`src/rtl/game_pkg.sv`:
```
// Shared definitions for the memory game: FSM state encoding and default
// widths used by the controller, the address counters and the pattern ROM.
package game_pkg;

  localparam int GAME_ROUND_W = 4;
  localparam int GAME_SYM_W   = 4;

  localparam logic [2:0] S_IDLE   = 3'd0;
  localparam logic [2:0] S_SETUP  = 3'd1;
  localparam logic [2:0] S_SHOW   = 3'd2;
  localparam logic [2:0] S_GAP    = 3'd3;
  localparam logic [2:0] S_PLAY   = 3'd4;
  localparam logic [2:0] S_ACCEPT = 3'd5;
  localparam logic [2:0] S_CHECK  = 3'd6;
  localparam logic [2:0] S_RESULT = 3'd7;

endpackage

```
`src/rtl/phase_timer.sv`:
```
// Up-counter shared by the timed game phases; done flags the compare value.
module phase_timer #(
  parameter int P_TIMER_W = 16
) (
  input  logic                 clk,
  input  logic                 R,
  input  logic                 clr,
  input  logic                 cnt,
  input  logic [P_TIMER_W-1:0] limit,
  output logic [P_TIMER_W-1:0] value,
  output logic                 done
);

  always_ff @(posedge clk) begin
    if (R || clr) begin
      value <= '0;
    end else if (cnt) begin
      value <= value + 1'b1;
    end
  end

  assign done = (value == limit);

endmodule

```
`src/rtl/game_controller.sv`:
```
// Memory-game sequencer: shows the ROM pattern for each round, then checks the
// player's entries, advancing rounds until a win, a wrong entry or a timeout.
module game_controller
  import game_pkg::*;
#(
  parameter int P_ROUND_W   = GAME_ROUND_W,
  parameter int P_SYM_W     = GAME_SYM_W,
  parameter int P_HOLD      = 4,
  parameter int P_GAP       = 2,
  parameter int P_TIMEOUT   = 64,
  parameter int P_MAX_ROUND = 15,
  parameter int P_TIMER_W   = 16
) (
  input  logic                 clk,
  input  logic                 R,
  input  logic                 start,
  input  logic                 enter,
  input  logic [P_SYM_W-1:0]   sw,
  input  logic [P_SYM_W-1:0]   rom_fpga,
  input  logic [P_SYM_W-1:0]   rom_user,
  input  logic                 tc_fpga,
  input  logic                 tc_user,
  output logic                 R_fpga,
  output logic                 E_fpga,
  output logic                 R_user,
  output logic                 E_user,
  output logic [P_ROUND_W-1:0] round,
  output logic [P_SYM_W-1:0]   show,
  output logic                 win,
  output logic                 lose,
  output logic [2:0]           state
);

  localparam logic [P_TIMER_W-1:0] HOLD_LAST    = P_TIMER_W'(P_HOLD - 1);
  localparam logic [P_TIMER_W-1:0] GAP_LAST     = P_TIMER_W'(P_GAP - 1);
  localparam logic [P_TIMER_W-1:0] TIMEOUT_LAST = P_TIMER_W'(P_TIMEOUT - 1);
  localparam logic [P_ROUND_W-1:0] LAST_ROUND   = P_ROUND_W'(P_MAX_ROUND);

  logic [2:0]           state_q, state_nx;
  logic [P_ROUND_W-1:0] round_q, round_nx;
  logic                 win_q, win_nx;
  logic                 lose_q, lose_nx;

  logic [P_TIMER_W-1:0] timer_val;
  logic [P_TIMER_W-1:0] timer_limit;
  logic                 timer_done;
  logic                 timer_clr;
  logic                 timer_cnt;

  // Timer restarts from zero on every state change, so each phase sees 0 on entry.
  assign timer_clr = (state_nx != state_q);

  always_comb begin
    timer_cnt   = 1'b0;
    timer_limit = '0;
    case (state_q)
      S_SHOW: begin timer_cnt = 1'b1; timer_limit = HOLD_LAST;    end
      S_GAP:  begin timer_cnt = 1'b1; timer_limit = GAP_LAST;     end
      S_PLAY: begin timer_cnt = 1'b1; timer_limit = TIMEOUT_LAST; end
      default: ;
    endcase
  end

  phase_timer #(.P_TIMER_W(P_TIMER_W)) u_timer (
    .clk   (clk),
    .R     (R),
    .clr   (timer_clr),
    .cnt   (timer_cnt),
    .limit (timer_limit),
    .value (timer_val),
    .done  (timer_done)
  );

  always_ff @(posedge clk) begin
    if (R) begin
      state_q <= S_IDLE;
      round_q <= '0;
      win_q   <= 1'b0;
      lose_q  <= 1'b0;
    end else begin
      state_q <= state_nx;
      round_q <= round_nx;
      win_q   <= win_nx;
      lose_q  <= lose_nx;
    end
  end

  always_comb begin
    state_nx = state_q;
    round_nx = round_q;
    win_nx   = win_q;
    lose_nx  = lose_q;
    case (state_q)
      S_IDLE, S_RESULT: begin
        if (start) begin
          state_nx = S_SETUP;
          round_nx = '0;
          win_nx   = 1'b0;
          lose_nx  = 1'b0;
        end
      end
      S_SETUP: state_nx = S_SHOW;
      S_SHOW: begin
        if (timer_done) state_nx = S_GAP;
      end
      S_GAP: begin
        if (timer_done) state_nx = tc_fpga ? S_PLAY : S_SHOW;
      end
      S_PLAY: begin
        // An enter arriving on the timeout cycle still counts.
        if (enter) begin
          if (sw == rom_user) begin
            state_nx = S_ACCEPT;
          end else begin
            state_nx = S_RESULT;
            lose_nx  = 1'b1;
          end
        end else if (timer_done) begin
          state_nx = S_RESULT;
          lose_nx  = 1'b1;
        end
      end
      S_ACCEPT: state_nx = S_CHECK;
      S_CHECK: begin
        if (!tc_user) begin
          state_nx = S_PLAY;
        end else if (round_q == LAST_ROUND) begin
          state_nx = S_RESULT;
          win_nx   = 1'b1;
        end else begin
          state_nx = S_SETUP;
          round_nx = round_q + 1'b1;
        end
      end
      default: state_nx = S_IDLE;
    endcase
  end

  always_comb begin
    R_fpga = 1'b1;
    R_user = 1'b1;
    E_fpga = 1'b0;
    E_user = 1'b0;
    show   = '0;
    case (state_q)
      S_SHOW: begin
        R_fpga = 1'b0;
        show   = rom_fpga;
        E_fpga = timer_done;
      end
      S_GAP:    R_fpga = 1'b0;
      S_PLAY:   R_user = 1'b0;
      S_ACCEPT: begin R_user = 1'b0; E_user = 1'b1; end
      S_CHECK:  R_user = 1'b0;
      default: ;
    endcase
  end

  assign round = round_q;
  assign win   = win_q;
  assign lose  = lose_q;
  assign state = state_q;

endmodule

```
`config.mk`:
```
export PLATFORM = ihp-sg13g2
export DESIGN_NAME = game_controller
export DESIGN_NICKNAME = d
export VERILOG_FILES = /design/src/rtl/game_pkg.sv /design/src/rtl/phase_timer.sv /design/src/rtl/game_controller.sv
export SDC_FILE = /design/constraint.sdc
export NUM_CORES = 1
export LEC_CHECK = 0
export ABC_AREA = 1
export BUFFER_PORTS_ARGS = -buffer_cell sg13g2_buf_2
export CAP_MARGIN = 30
export CORE_UTILIZATION = 45
export CTS_CLUSTER_SIZE = 4
export DETAILED_ROUTE_END_ITERATION = 6
export HOLD_SLACK_MARGIN = 0.05
export PLACE_DENSITY = 0.77
export SLEW_MARGIN = 20
export SYNTH_ARGS = -nofsm -noshare
export SYNTH_HDL_FRONTEND = slang
export SYNTH_SLANG_ARGS = --single-unit
```
`constraint.sdc`:
```
create_clock -name clk -period 2.29 [get_ports clk]
set_input_delay 0.229 -clock clk [delete_from_list [all_inputs] [get_ports clk]]
set_output_delay 0.229 -clock clk [all_outputs]
set_load 0.02 [all_outputs]
```
==> reports/qor.yml, run 1 <==
place:
  io_buffers: 34
  hpwl_um: 4140
  place_inst: 283
  placed_area_um2: 3390
  gp_congestion: 0.508
cts:
  clkSinkCount: 25
  numCtsBuffers: 5
  clk_latency_ps: 200
  cts_setup_buffers: 0
  cts_tree: "done"
  cts_buffer_depth: 2
  root_buffer: "buf_4"
  ctsResizeCount: 0
  clkSlewWorstSetupHoldPaths_ps: 50
  htree_levels: 2
  holdBufCountCts: 0
routing:
  vias_per_cell: 5.21
  ant_nets: 0
  drc: 0
  vias: 1517
  drt_first_pass_iters: 7
  finalWirelength_um: 5120
  drt_iter0_drc: 63
  wire_per_inst_um: 17.6
finish:
  final_cell_area_um2: 3480
  multiInputGateArea_um2: 1480
  regArea_um2: 1220
  utilization_pct: 54.4
  final_cell_count_no_fill: 291
  final_cell_mix: "nand2_1, nor2_1, buf_2"
  layout_commonest_cell: "nand2_1"
  nets: 308
  drive_above_1_share_pct: 17.2
  fill_cells: 392
  syn_to_final_growth_pct: 17.8
  diodes: 0
synthesis:
  synthSimpleGateAreaFrac_pct: 36.0
  synth_comb_area_leader: "simple AND/OR/NAND/NOR gates"
  yosysWarnings: 1
  ys_types: 26
  syn-cell-area_um2: 2960
  synth-seq-cells: 25
  synth.area.mux_share_pct: 0
  synth_compound_area_share_pct: 8.22
  synth_xor_area_share_pct: 5.89
  seq_area_frac_synth_pct: 41.4
  synth_ff_type: "dfrbpq_1"
  syn_inst: 224
  avgSynthCellArea_um2: 13.2
timing:
  drv_fanout: 0
  setup-tns-final_ps: 0
  setup_violations: 0
  clock_skew_ps: 3.97
  period_share_pct: 77.2
  rsz0062_at_grt: "no"
  max_freq_mhz: 566
  period_needed_ps: 1770
  slew_headroom_pct: 90.7
  worst_slew_pin_slew_ps: 233
  timing.final.hold_violations: 0
  final_max_slew_viol_count: 0
critical_path:
  path_max_fanout: 8
  worstSetupStartpointType: "register"
  critPathRequiredTime_ps: 2370
  crit_top_cell: "nand2_1"
  cp.arrival_ps: 1840
  crit_path_top_delay_cell: "dfrbpq_1"
  path_cells: "buf_1 > nor2_1 > nand2_1 > nand2_1 > nand2_1 > nor2_1 > nand3_1 > nand2_1 > nand2_1 > nand3_1 > nor2b_1 > nand2_2 > buf_1 > nor2_1"
  slowest_delay_ps: 240
  crit_type: "register to register"
  endpoint_kind: "register"
power_and_ir_drop:
  p_leak_uw: 0.191
  power.density_nw_per_um2: 359
  irDropWorstVdd_mv: 4.01
die:
  io_pins: 35
  die_x_um: 116
  dieArea_um2: 13500
  core_um2: 6400
  n_tap_cell: 0
  rows: 21
  die_y_um: 116
  start_util_pct: 46.2
global_routing:
  grt_pass1_vias: 1510
  grtUsageTotal_pct: 5.47
  grt_pass1_wl_um: 8490
  antenna_found_initial: 0
  grt_max_degree: 9
  grt-ovfl-total: 0
worst_hold_path:
  hold_path_class: "primary input to register"
flow_run:
  cap_violations: 0
status:
  status: "finished clean"
## sequential cells by signal (all words and copies together) (netlist names)
register and cells:
win 1, lose 1, u_timer.value 16, state 3, round 4
## report_power, final
part	switching, uW	internal [uW]
Combinational	270	144
Clock	103	84.8
Sequential	23.8	624
## synth_stat cells, drive strengths merged (2+ instances only)
cell type   n  area (um^2)
xnor2      10          145
nor2       42          319
nor3        8         87.1
a21oi      13          118
dfrbpq     25         1220
nand2b      4         36.3
nand4       3         32.7
nand2      44          330
inv        28          167
nand3      12          109
xor2        2         29.0
nor2b      11         99.8
buf         3         74.4
and2        3         27.2
o21ai      11         99.8
## routing by layer
| layer | routed length (um) | vias up | global-route usage, % |
|---|---|---|---|
| Metal2 | 3020 | 665 | 15.5 |
| Metal5 | 0 | - | 0 |
| Metal3 | 2000 | 17 | 7.49 |
| Metal4 | 95 | 0 | 0 |
| Metal1 | - | 835 | - |
## worst paths after layout
kind                       startpoint                             to  slack, ps  cells past startpoint
hold reg to reg     lose$_SDFFE_PP0P_              lose$_SDFFE_PP0P_        300                      2
setup / recovery  state[1]$_SDFF_PP0_  u_timer.value[8]$_SDFFE_PP0P_        520                     14
setup reg to reg  state[1]$_SDFF_PP0_  u_timer.value[8]$_SDFFE_PP0P_        520                     14
hold / removal                      R              lose$_SDFFE_PP0P_        190                      2
## logic make-up (layout without fill, tap and decap cells)
family / after synthesis / count (layout)
and+or+nand+nor: 129 / 129
buffers and inverters: 31 / 74
AOI/OAI and AO/OA: 26 / 26
DFF: 25 / 25
xor gates and xnor gates: 12 / 12
other: 1 / 25
## per-stage QoR
step,total power [uW],setup WS (ps),hold slack [ps]
2_1_floorplan,992,727,282
3_3_place_gp,1060,622,289
3_5_place_dp,1070,539,289
4_1_cts,1260,521,182
5_1_grt,1320,342,180
6_report,1250,522,188
## critical path, delay by kind of cell, from the launching register on
kind | cells | cell delay (ps)
buf+inv | 2 | 320
flops | 1 | 240
simple gates | 12 | 1090
## area by class of cell
class	count	area share [%]
Clock buffer	5	2.08
Clock inverter	3	0.469
Inverter	28	4.79
Multi-Input combinational cell	167	42.6
Sequential cell	25	35.2
Tie cell	25	5.21
Timing Repair Buffer	38	9.69
No activity file was read; power rests on OpenSTA's default activity.
==> run 2: changes to the inputs <==
clock period = 1.73 ns   (was 2.29 ns; I/O delays follow)
==> reports/qor.yml, run 2 (synthesis gave the netlist of run 1 again) <==
status:
  status: "finished clean"
timing:
  clock_skew_ps: 3.41  # -0.553 ps
  setup_violations: 0  # unchanged
  final_max_slew_viol_count: 0  # unchanged
  worst_slew_pin_slew_ps: 198  # -34.5 ps
  timing.final.hold_violations: 0  # unchanged
  drv_fanout: 0  # unchanged
  slew_headroom_pct: 92.1  # +1.4 points
  timing.hold.ws_ps: 135  # -52.6 ps
  setup-tns-final_ps: 0  # unchanged
  setup_ws_ps: 188  # -334 ps
  max_freq_mhz: 649  # +15%
  period_share_pct: 89.1  # +12 points
  period_needed_ps: 1540  # -226 ps
global_routing:
  grt_max_degree: 9  # unchanged
  antenna_found_initial: 0  # unchanged
  grt-ovfl-total: 0  # unchanged
  grtUsageTotal_pct: 5.43  # -0.038 points
  grt_pass1_vias: 1542  # +2.1%
  grtUsagemetal2_pct: 15.0  # -0.49 points
  busiest_layer: "Metal2"
  grt_pass1_wl_um: 8450  # -0.51%
  grtUsagemetal3_pct: 7.72  # +0.23 points
  grtUsagemetal4_pct: 0  # unchanged
critical_path:
  path_max_fanout: 6  # -2
  rr_worst_depth: 15  # +1
  cp.arrival_ps: 1610  # -230 ps
  crit_type: "register to register"
  endpoint_kind: "register"
  worstSetupStartpointType: "register"
  critPathRequiredTime_ps: 1800  # -570 ps
flow_run:
  cap_violations: 0  # unchanged
routing:
  drc: 0  # unchanged
  finalWirelength_um: 5050  # -1.4%
  drt_iter0_drc: 90  # +43%
  vias_per_cell: 5.03  # -3.5%
  wire_per_inst_um: 16.6  # -5.6%
  ant_nets: 0  # unchanged
  vias: 1530  # +0.86%
  drt_first_pass_iters: 4  # -3
place:
  dp_slack_ps: 100  # -439 ps
  hpwl_um: 4170  # +0.87%
  gp_congestion: 0.486  # -4.2%
  io_buffers: 34  # unchanged
power_and_ir_drop:
  p_total_uw: 1700  # +36%
  p_leak_uw: 0.181  # -5.3%
  irDropWorstVdd_mv: 5.29  # +32%
  power.density_nw_per_um2: 473  # +32%
cts:
  cts_buffer_depth: 2  # unchanged
  numCtsBuffers: 5  # unchanged
  root_buffer: "buf_4"
  clkSlewWorstSetupHoldPaths_ps: 50  # about the same
  clkSinkCount: 25  # unchanged
  clk_latency_ps: 200  # about the same
  holdBufCountCts: 0  # unchanged
  htree_levels: 2  # unchanged
  cts_tree: "done"
finish:
  diodes: 0  # unchanged
  layout_commonest_cell: "nand2_1"
  largest_register_ffs: 16  # unchanged
  nets: 321  # +4.2%
  utilization_pct: 56.3  # +1.9 points
  final_cell_mix: "nand2_1, nor2_1, buf_2"
  syn_to_final_growth_pct: 21.9
  largest_register: "u_timer.value"
  drive_above_1_share_pct: 18.4  # +1.2 points
worst_hold_path:
  hold_depth: 2  # unchanged
  hold_path_class: "primary input to register"
die:
  core_um2: 6400  # unchanged
  dieArea_um2: 13500  # unchanged
  die_x_um: 116  # unchanged
  die_y_um: 116  # unchanged
  io_pins: 35  # unchanged
  n_tap_cell: 0  # unchanged
  start_util_pct: 46.2  # unchanged
  rows: 21  # unchanged
-- run 2: cell type report --
| cell class | instances | area [um^2] |
|---|---|---|
| clock buffer | 5 | 72.6 |
| clock inverter | 3 | 16.3 |
| fill | 409 | 2800 |
| inverter | 28 | 167 |
| multi-input combinational | 167 | 1490 |
| sequential | 25 | 1230 |
| tie | 25 | 181 |
| timing repair buffer | 51 | 448 |
-- run 2: metal layers --
layer	up-vias	wire length, um
Metal2	652	2910
Metal1	857	-
Metal5	-	0
Metal3	21	2040
Metal4	0	102
-- run 2: through the flow --
stage | cells | cell area [um^2]
final | 304 | 3600
after global routing | 304 | 3600
after CTS | 297 | 3540
after detailed placement | 289 | 3450
after global placement | 289 | 3450
after floorplan | 248 | 3130
-- run 2: report_power, final --
part	switching, uW	internal, uW
Combinational	369	237
Sequential	32.1	829
Clock	124	112
-- run 2: worst paths after layout --
path / from / end / slack, ps
min: R / lose$_SDFFE_PP0P_ / 140
max: state[2]$_SDFF_PP0_ / u_timer.value[8]$_SDFFE_PP0P_ / 190
max reg2reg: state[2]$_SDFF_PP0_ / u_timer.value[8]$_SDFFE_PP0P_ / 190
min reg2reg: win$_SDFFE_PP0P_ / win$_SDFFE_PP0P_ / 310
-- run 2: timing repair --
item / in CTS / in global routing
gates resized for setup: 0 / 4
setup buffers: 0 / 7
setup endpoints to repair: 0 / 12
-- run 2: critical path, cell delays in order, from the launching register on --
cell      delay, ps
dfrbpq_1        180
inv_1            40
buf_1           110
nand2_1         110
nor2_1          140
nand2_1          70
nand2_1          40
nand2_1          50
nand3_1          70
nand2_1         100
nand2_1          70
nand3b_1        110
nand2_1          60
nand2_2          90
buf_1           100
nor2_1           70
